$ cat src/rtl/inst_prefetch_queue.sv
// Sequential instruction prefetch FIFO between instruction memory and decode.
// Ports: clk, reset (async, active-high), enable, mem_addr/mem_inst to memory,
// flush/flush_pc redirect, inst_out/inst_pc/inst_valid/inst_ready to the CPU, level.
module inst_prefetch_queue #(
  parameter int DEPTH  = 4,
  parameter int DATA_W = 16,
  parameter int ADDR_W = 8
) (
  input  logic                       clk,
  input  logic                       reset,
  input  logic                       enable,
  output logic [ADDR_W-1:0]          mem_addr,
  input  logic [DATA_W-1:0]          mem_inst,
  input  logic                       flush,
  input  logic [ADDR_W-1:0]          flush_pc,
  output logic [DATA_W-1:0]          inst_out,
  output logic [ADDR_W-1:0]          inst_pc,
  output logic                       inst_valid,
  input  logic                       inst_ready,
  output logic [$clog2(DEPTH):0]     level
);

  localparam int PW = $clog2(DEPTH);
  localparam int LW = PW + 1;
  localparam logic [LW-1:0] FULL = LW'(DEPTH);

  logic [DATA_W-1:0] word_q [DEPTH];
  logic [ADDR_W-1:0] pc_q   [DEPTH];
  logic [PW-1:0]     rd_ptr;
  logic [PW-1:0]     wr_ptr;
  logic [LW-1:0]     level_q;
  logic [LW-1:0]     level_d;
  logic [ADDR_W-1:0] fetch_pc;

  logic push;
  logic pop;

  assign inst_valid = (level_q != '0);

  // A full queue may still accept a word when the head leaves the
  // same cycle; flush overrides both sides of the handshake.
  assign pop  = inst_valid && inst_ready && !flush;
  assign push = enable && !flush && ((level_q < FULL) || pop);

  always_comb begin
    level_d = level_q;
    unique case (1'b1)
      flush:          level_d = '0;
      push && !pop:   level_d = level_q + LW'(1);
      pop  && !push:  level_d = level_q - LW'(1);
      default:        level_d = level_q;
    endcase
  end

  always_ff @(posedge clk or posedge reset) begin
    if (reset) begin
      rd_ptr   <= '0;
      wr_ptr   <= '0;
      level_q  <= '0;
      fetch_pc <= '0;
    end else begin
      level_q <= level_d;
      if (flush) begin
        rd_ptr   <= '0;
        wr_ptr   <= '0;
        fetch_pc <= flush_pc;
      end else begin
        if (pop) begin
          rd_ptr <= rd_ptr + PW'(1);
        end
        if (push) begin
          wr_ptr   <= wr_ptr + PW'(1);
          fetch_pc <= fetch_pc + ADDR_W'(1);
        end
      end
    end
  end

  always_ff @(posedge clk or posedge reset) begin
    if (reset) begin
      for (int i = 0; i < DEPTH; i++) begin
        word_q[i] <= '0;
        pc_q[i]   <= '0;
      end
    end else if (push) begin
      word_q[wr_ptr] <= mem_inst;
      pc_q[wr_ptr]   <= fetch_pc;
    end
  end

  // The head slot is never overwritten while occupied, so the outputs
  // stay stable across a stall without extra holding registers.
  assign inst_out = inst_valid ? word_q[rd_ptr] : '0;
  assign inst_pc  = inst_valid ? pc_q[rd_ptr]   : '0;
  assign mem_addr = fetch_pc;
  assign level    = level_q;

endmodule

$ cat config.mk
export PLATFORM = ihp-sg13g2
export DESIGN_NAME = inst_prefetch_queue
export DESIGN_NICKNAME = d
export VERILOG_FILES = /design/src/rtl/inst_prefetch_queue.sv
export SDC_FILE = /design/constraint.sdc
export NUM_CORES = 1
export LEC_CHECK = 0
export ABC_CLOCK_PERIOD_IN_PS = 2780
export BUFFER_PORTS_ARGS = -buffer_cell sg13g2_buf_1
export CORE_MARGIN = 22
export CORE_UTILIZATION = 40
export DETAILED_ROUTE_END_ITERATION = 8
export HOLD_SLACK_MARGIN = 0.05
export PLACE_DENSITY = 0.62
export SKIP_LAST_GASP = 1
export SYNTH_ARGS = -nofsm -noshare
export SYNTH_HDL_FRONTEND = slang
export SYNTH_SLANG_ARGS = --single-unit
$ cat constraint.sdc
create_clock -name clk -period 2.78 [get_ports clk]
set_clock_uncertainty 0.1 [all_clocks]
set_input_delay 0.139 -clock clk [delete_from_list [all_inputs] [get_ports clk]]
set_output_delay 0.139 -clock clk [all_outputs]
set_load 0.005 [all_outputs]
==> results.py, run 1 <==
metrics = {
    "setup_path": {
        "crit_path_start_kind": "register",
        "r2r-start": "level[2]",
        "end_kind": "output port",
        "crit_cells": 6,
        "crit_path_start": "level[2]",
        "r2r_setup_slack_ps": 1170,
        "crit_path_end": "inst_out[15]",
        "timing.rr.end": "word_q[9]",
        "critical_path_class": "register to output port",
        "path_common_cell": "buf_1",
        "required_ps": 2540,
        "cp_max_fo": 8,
        "rr_worst_depth": 5,
        "critPathArrivalTime_ps": 1610,
        "crit_buf_inv": 4,
        "path_cells": "or3_1 -> buf_1 -> buf_1 -> buf_1 -> and2_1 -> buf_1",
        "critPathTopFamily": "buffers and inverters",
        "crit_slowest_cell": "dfrbpq_1",
        "critPathMaxStageDelay_ps": 270,
    },
    "min_path": {
        "hold_class": "input port to register",
    },
    "grt": {
        "antenna_found_initial": 0,
        "track_usage_pct": 5.76,
        "grt_pass1_vias": 3616,
        "grt.overflow.total": 0,
        "grt_pass1_wl_mm": 25.8,
        "grt_max_degree": 17,
    },
    "routing": {
        "vias_per_cell": 6.57,
        "highest_layer": "Metal4",
        "drt-metal2-wl_mm": 8.65,
        "route.metal4.wl_um": 81,
        "detail-route-antenna-nets": 0,
        "wl_mm": 16.5,
        "drt_iter0_drc": 107,
        "vias": 3264,
        "drc": 0,
        "wire_per_inst_um": 33.3,
        "dr.pass1.iters": 4,
        "metal3WireLength_mm": 7.81,
    },
    "synth": {
        "synth_cell_types": 28,
        "ys_seq_elements": 111,
        "yosys_warnings": 1,
        "yosysSeqAreaShare_pct": 57.0,
        "synth_top_area_share_pct": 57.0,
        "synth_cells": 373,
        "syn_area_per_cell_um2": 25.6,
        "yosysTopAreaCell": "dfrbpq_1",
        "synth_area_um2": 9540,
        "synth_nets": 402,
        "synthTopCellsByArea": "dfrbpq_1, mux2_1, mux4_1",
    },
    "timing": {
        "drv_slew": 0,
        "tns_ps": 0,
        "rsz0062_at_grt": "false",
        "drv_fanout": 1,
        "fmax_mhz": 540,
        "finalCriticalPeriod_ps": 1850,
        "finalSetupViolCount": 0,
        "worst_pin_slew_ps": 638,
        "timing_hold_violations_final": 0,
        "slew_headroom_pct": 74.6,
        "fin_crit_sh_pct": 66.6,
    },
    "die": {
        "num_tap_cells": 0,
        "dieWidth_um": 198,
        "ios": 65,
        "rows": 40,
        "coreArea_um2": 23300,
        "start_util_pct": 41.0,
        "dieArea_um2": 39400,
        "dieHeight_um": 198,
    },
    "power_and_ir_drop": {
        "p_leak_nw": 846,
        "peakVddDrop_mv": 4.46,
        "powerDensity_nw_per_um2": 422,
    },
    "place": {
        "gp_congestion": 0.512,
        "io_buffers": 64,
        "post-dp-hpwl_mm": 12.1,
    },
    "clock_network": {
        "cts_tree": "done",
        "clk-insertion-delay-late_ps": 290,
        "cts_root_buffer": "buf_8",
        "cts_buffer_depth": 2,
        "cts_made_buffers": 17,
        "postCtsSetupBuffers": 0,
        "path_clk_slew_ps": 30,
        "htreeDepth": 4,
        "clock-sinks": 111,
    },
    "final_layout": {
        "seqCellArea_um2": 5440,
        "drive_gt1_share_pct": 4.23,
        "fill_cells": 1258,
        "final_util_pct": 47.8,
        "syn_to_final_growth_pct": 16.6,
        "multiInputGateArea_um2": 3610,
        "layout.nets": 527,
        "antenna_cells": 0,
    },
    "run_status": {
        "status": "finished with violations",
        "violations": "fanout limit",
    },
    "run": {
        "maxCapViolations": 0,
    },
}
## worst min path at each step
| stage | cells after the start | slack [ps] | start | to |
|---|---|---|---|---|
| global placement | 2 | 180 | pc_q[12] | pc_q[12] |
| finish | 4 | 60 | inst_ready | rd_ptr[0] |
| global route | 4 | 80 | enable | wr_ptr[0] |
| floorplan | 2 | 140 | flush_pc[3] | mem_addr[3] |
| CTS | 4 | 50 | inst_ready | rd_ptr[0] |
| detailed placement | 2 | 180 | pc_q[12] | pc_q[12] |
## cells in the mapped netlist, drive strengths merged
| cell type | number |
|---|---|
| mux2 | 94 |
| nand2 | 16 |
| nor3 | 3 |
| xnor2 | 6 |
| nand3 | 5 |
| a221oi | 2 |
| buf | 36 |
| and2 | 24 |
| mux4 | 24 |
| a21oi | 5 |
| nor2 | 6 |
| nor2b | 2 |
| or4 | 1 |
| or3 | 1 |
| nand2b | 3 |
| nor4 | 4 |
| o21ai | 13 |
| dfrbpq | 111 |
| inv | 7 |
| nand4 | 5 |
| xor2 | 5 |
## worst register-to-register path, stage by stage (launching register included)
cell      delay (ps)
dfrbpq_1         240
nand2b_2         100
nand2_2          120
nor4_2           400
buf_1            320
mux2_1           210
## repair_timing
item	CTS	global route
hold buffers	28	0
endpoints found under the hold margin	72	0
resized for setup	0	0
## cell usage in the layout, fill, tap and decap left out, types with 6 or more instances in the layout
master,netlist,layout
buf_16,2,16
nand2_1,15,15
buf_1,11,113
mux2_1,94,94
dlygate4sd3_1,0,28
nor2_1,6,6
inv_1,7,8
and2_1,24,24
xnor2_1,6,6
dfrbpq_1,111,111
mux4_1,24,24
o21ai_1,13,13
## state kept, by name, summed over array words and instances, names as in the netlist
register and flops:
mem_addr 8, rd_ptr 2, pc_q 32, wr_ptr 2, level 3, word_q 64
## report_power, final
part	switching [W]	internal (W)	total [W]
clock	0.000445	0.000862	0.00131
sequential	0.000146	0.00269	0.00283
combinational	0.000193	0.000367	0.000560
total	0.000784	0.00392	0.00470
## cell families after synthesis
| group | share of synthesized area, % |
|---|---|
| xor gates and xnor gates | 1.67 |
| muxes | 27.5 |
| DFF | 57.0 |
| and+or+nand+nor | 6.71 |
| buffers and inverters | 5.15 |
| AOI/OAI and AO/OA | 2.02 |
## layer usage
layer	track usage (%)	vias to the layer above
Metal5	0	-
Metal4	0	0
Metal3	9.69	21
Metal2	13.8	1543
Metal1	-	1700
## layout make-up
cell class                 instances  share of cell area (%)
clock buffer                      17                    6.73
multi-input combinational        219                    32.5
timing repair buffer             142                    11.6
clock inverter                     1                  0.0489
inverter                           7                   0.342
sequential                       111                    48.9
## through the flow
stage	total power (W)	std cells	worst slack, ps	cell area (µm²)	hold WS (ps)
floorplan	0.00324	373	428	9540	138
global placement	0.00338	451	1110	9920	182
detailed placement	0.00339	451	1090	9920	181
CTS	0.00474	497	869	11100	53.2
global route	0.00486	497	740	11100	84.5
finish	0.00470	497	928	11100	62.4
Power figures use the tool's default switching activity.
==> run 2, diff against run 1 <==
Settings changed: ABC_CLOCK_PERIOD_IN_PS 2780 to 1700, PLACE_DENSITY 0.62 to 0.64.
Clock period 2.78 ns to 1.7 ns, I/O delays scaled along.
==> results.py, run 2 (synthesis gave the netlist of run 1 again) <==
metrics = {
    "run_status": {
        "status": "finished with violations",
        "violations": "fanout limit",
    },
    "grt": {
        "grt_pass1_vias": 3681,
        "grt.overflow.total": 0,
        "antenna_found_initial": 0,
        "use_metal3_pct": 10.3,
        "use_metal2_pct": 13.1,
        "grt_max_degree": 17,
        "top_usage_layer": "Metal2",
        "grt_pass1_wl_mm": 25.8,
        "use_metal4_pct": 0,
        "track_usage_pct": 5.79,
    },
    "clock_network": {
        "clk-insertion-delay-late_ps": 290,
        "cts_buffer_depth": 2,
        "cts_resized": 0,
        "cts_tree": "done",
        "htreeDepth": 4,
        "clock-sinks": 111,
        "path_clk_slew_ps": 30,
        "cts_root_buffer": "buf_8",
        "postCtsSetupBuffers": 0,
        "cts_made_buffers": 17,
    },
    "final_layout": {
        "layout.nets": 531,
        "final_common_cell": "dfrbpq_1",
        "seqCellArea_um2": 5440,
        "multiInputGateArea_um2": 3610,
        "fill_cells": 1274,
        "largest_reg_flops": 64,
        "final_cell_mix": "dfrbpq_1, buf_1, mux2_1, dlygate4sd3_1",
        "antenna_cells": 0,
        "syn_to_final_growth_pct": 17.1,
        "drive_gt1_share_pct": 5.99,
        "regMostFlops": "word_q",
    },
    "place": {
        "gp_congestion": 0.515,
        "io_buffers": 64,
        "place_ws_ps": 324,
        "post-dp-hpwl_mm": 12.5,
    },
    "power_and_ir_drop": {
        "peakVddDrop_mv": 13.9,
        "p_leak_nw": 841,
        "powerDensity_nw_per_um2": 686,
        "finalPower_w": 0.00767,
    },
    "die": {
        "dieHeight_um": 198,
        "num_tap_cells": 0,
        "dieWidth_um": 198,
        "coreArea_um2": 23300,
        "ios": 65,
        "rows": 40,
        "dieArea_um2": 39400,
        "start_util_pct": 41.0,
    },
    "routing": {
        "vias": 3225,
        "drt_iter0_drc": 118,
        "dr.pass1.iters": 4,
        "wire_per_inst_um": 32.6,
        "drc": 0,
        "wl_mm": 16.3,
        "vias_per_cell": 6.44,
        "detail-route-antenna-nets": 0,
    },
    "setup_path": {
        "crit_path_start": "rd_ptr[0]",
        "end_kind": "output port",
        "critical_path_class": "register to output port",
        "crit_path_start_kind": "register",
        "timing.rr.end": "word_q[36]",
        "r2r_setup_slack_ps": 320,
        "crit_path_end": "inst_pc[7]",
        "cp_max_fo": 8,
        "r2r-start": "level[2]",
        "required_ps": 1510,
        "rr_worst_depth": 5,
        "critPathArrivalTime_ps": 1340,
    },
    "timing": {
        "finalCriticalPeriod_ps": 1530,
        "timing_hold_violations_final": 0,
        "setup_slack_ps": 171,
        "fin_crit_sh_pct": 90.0,
        "worst_pin_slew_ps": 293,
        "rsz0062_at_grt": "false",
        "finalSetupViolCount": 0,
        "tns_ps": 0,
        "drv_fanout": 1,
        "drv_slew": 0,
        "slew_headroom_pct": 88.3,
        "fmax_mhz": 654,
    },
    "min_path": {
        "hold_class": "input port to register",
    },
    "run": {
        "maxCapViolations": 0,
    },
}
-- run 2: changes by cell type in the layout (fill, tap and decap cells not counted), sizes merged --
cell / delta
buf: +5
dlygate4sd3: -1
-- run 2: repair_timing --
item / CTS / global route
hold buffers: 27 / 0
setup endpoints to repair: 0 / 0
endpoints found under the hold margin: 77 / 0
-- run 2: worst min path at each step --
stage / from / end / slack, ps / cells after the start
after floorplan: flush_pc[3] / mem_addr[3] / 80 / 2
after global placement: flush_pc[6] / mem_addr[6] / 150 / 3
after detailed placement: flush_pc[6] / mem_addr[6] / 150 / 3
after CTS: enable / wr_ptr[0] / 70 / 4
after global routing: enable / wr_ptr[0] / 100 / 4
final: enable / wr_ptr[0] / 70 / 4
-- run 2: power breakdown --
group	total (W)	internal, W	switching [W]
sequential	0.00463	0.00440	0.000236
clock	0.00213	0.00141	0.000717
combinational	0.000908	0.000598	0.000310
total	0.00767	0.00640	0.00126
-- run 2: critical path: stages (launching register included) --
cell and delay (ps):
dfrbpq_1 340, buf_2 260, mux4_1 270, and2_1 100, buf_1 80
-- run 2: cell type report --
cell class	instances	share of cell area (%)
Multi-Input combinational cell	219	32.3
Clock buffer	17	6.71
Sequential cell	111	48.7
Inverter	7	0.357
Clock inverter	1	0.0487
Timing Repair Buffer	146	11.9
-- run 2: stage by stage --
step	area (µm²)	hold WS, ps	instances	utilization [%]
after CTS	11200	71.9	501	48.0
final	11200	68.0	501	48.0
after global placement	9980	150	456	42.8
after floorplan	9540	84.4	373	-
after detailed placement	9980	147	456	42.8
after global routing	11200	96.9	501	48.0
-- run 2: layer usage --
metal | routed length (µm) | vias to the layer above
Metal1 | - | 1704
Metal2 | 8100 | 1503
Metal3 | 8190 | 18
Metal4 | 56 | 0
Metal5 | 0 | -
==> run 3, diff against run 2 <==
Settings changed: RECOVER_POWER set to 25.
==> results.py, run 3 (synthesis gave the netlist of run 1 again) <==
metrics = {
    "run_status": {
        "status": "finished with violations",
        "violations": "fanout limit",
    },
    "timing": {
        "finalCriticalPeriod_ps": 1530,
        "slew_headroom_pct": 88.3,
        "fmax_mhz": 654,
        "rsz0062_at_grt": "false",
        "drv_fanout": 1,
        "fin_crit_sh_pct": 90.0,
        "setup_slack_ps": 171,
        "worst_pin_slew_ps": 293,
        "finalSetupViolCount": 0,
        "drv_slew": 0,
        "tns_ps": 0,
        "timing_hold_violations_final": 0,
    },
    "grt": {
        "use_metal2_pct": 13.1,
        "use_metal4_pct": 0,
        "track_usage_pct": 5.79,
        "grt_max_degree": 17,
        "use_metal3_pct": 10.3,
        "antenna_found_initial": 0,
        "grt_pass1_vias": 3681,
        "grt.overflow.total": 0,
        "top_usage_layer": "Metal2",
        "grt_pass1_wl_mm": 25.8,
    },
    "routing": {
        "detail-route-antenna-nets": 0,
        "vias": 3225,
        "wire_per_inst_um": 32.6,
        "drc": 0,
        "drt_iter0_drc": 118,
        "wl_mm": 16.3,
        "vias_per_cell": 6.44,
        "dr.pass1.iters": 4,
    },
    "die": {
        "dieArea_um2": 39400,
        "start_util_pct": 41.0,
        "dieHeight_um": 198,
        "rows": 40,
        "coreArea_um2": 23300,
        "num_tap_cells": 0,
        "ios": 65,
        "dieWidth_um": 198,
    },
    "final_layout": {
        "final_cell_mix": "dfrbpq_1, buf_1, mux2_1, dlygate4sd3_1",
        "largest_reg_flops": 64,
        "layout.nets": 531,
        "drive_gt1_share_pct": 5.79,
        "final_area_um2": 11200,
        "fill_cells": 1274,
        "regMostFlops": "word_q",
        "multiInputGateArea_um2": 3610,
        "seqCellArea_um2": 5440,
        "final_util_pct": 47.9,
        "syn_to_final_growth_pct": 17.1,
        "final_common_cell": "dfrbpq_1",
        "final_cells": 501,
        "antenna_cells": 0,
    },
    "setup_path": {
        "cp_max_fo": 8,
        "r2r-start": "level[2]",
        "critPathMaxStageDelay_ps": 340,
        "rr_worst_depth": 5,
        "path_cells": "buf_2 -> mux4_1 -> and2_1 -> buf_1",
        "timing.rr.end": "word_q[36]",
        "required_ps": 1510,
        "crit_slowest_cell": "dfrbpq_1",
        "end_kind": "output port",
        "r2r_setup_slack_ps": 320,
        "critPathArrivalTime_ps": 1340,
        "critical_path_class": "register to output port",
        "crit_path_start_kind": "register",
    },
    "clock_network": {
        "clock-sinks": 111,
        "cts_hold_buffers": 27,
        "cts_made_buffers": 17,
        "cts_root_buffer": "buf_8",
        "htreeDepth": 4,
        "cts_buffer_depth": 2,
        "cts_tree": "done",
        "clk-insertion-delay-late_ps": 290,
        "cts_resized": 0,
        "path_clk_slew_ps": 30,
        "postCtsSetupBuffers": 0,
    },
    "power_and_ir_drop": {
        "p_leak_nw": 841,
        "p_sw_w": 0.00126,
        "peakVddDrop_mv": 13.9,
        "switching_share_pct": 16.5,
        "powerDensity_nw_per_um2": 686,
        "pwr-share-comb_pct": 11.8,
        "clkPwrFrac_pct": 27.7,
        "seqPwrFrac_pct": 60.4,
        "p_int_w": 0.00640,
    },
    "place": {
        "io_buffers": 64,
        "place_ws_ps": 324,
        "place_area_um2": 9980,
        "gp_congestion": 0.515,
        "post-dp-hpwl_mm": 12.5,
        "dp.cells": 456,
    },
    "min_path": {
        "hp-start": "enable",
        "hold_class": "input port to register",
        "holdPathStages": 4,
        "whs_endpoint": "wr_ptr[0]",
    },
    "run": {
        "maxCapViolations": 0,
    },
}
run 3: changes by cell type in the layout (fill, tap and decap cells not counted):
cell	before	now
inv_1	7	8
inv_2	1	0
run 3: area by class of cell:
cell class	count	area share, %
clock buffers	17	6.71
clock inverters	1	0.0487
inverters	7	0.341
multi-input cells	219	32.3
flip-flops and latches	111	48.7
repair buffers	146	11.9
run 3: worst max path at each step:
stage / end / startpoint / depth (start not counted) / slack, ps
after floorplan: level[0] / reset / 1 / 330
after global placement: word_q[23] / level[2] / 5 / 350
after detailed placement: word_q[40] / inst_ready / 6 / 320
after CTS: inst_pc[4] / rd_ptr[0] / 4 / 140
after global routing: inst_pc[4] / rd_ptr[0] / 4 / 70
final: inst_pc[7] / rd_ptr[0] / 4 / 170
run 3: critical path: cells and delay by family, from the launching register on:
family | cells | cell delay, ps
buffers and inverters | 2 | 340
DFF | 1 | 340
muxes | 1 | 270
and+or+nand+nor | 1 | 100
run 3: power by group through the flow:
stage | sequential (W) | combinational [W] | clock [W]
final | 0.00463 | 0.000908 | 0.00213
after global routing | 0.00469 | 0.00100 | 0.00224
after CTS | 0.00464 | 0.000926 | 0.00215
after detailed placement | 0.00467 | 0.000881 | 0
after global placement | 0.00466 | 0.000871 | 0
after floorplan | 0.00457 | 0.000710 | 0
run 3: layer usage:
layer | wire length (µm) | vias up
Metal1 | - | 1704
Metal2 | 8100 | 1503
Metal3 | 8190 | 18
Metal4 | 56 | 0
Metal5 | 0 | -
run 3: stage by stage:
step	total power, W	hold slack, ps
2_1_floorplan	0.00528	84.4
3_3_place_gp	0.00553	150
3_5_place_dp	0.00555	147
4_1_cts	0.00772	71.9
5_1_grt	0.00793	96.9
6_report	0.00767	68.0
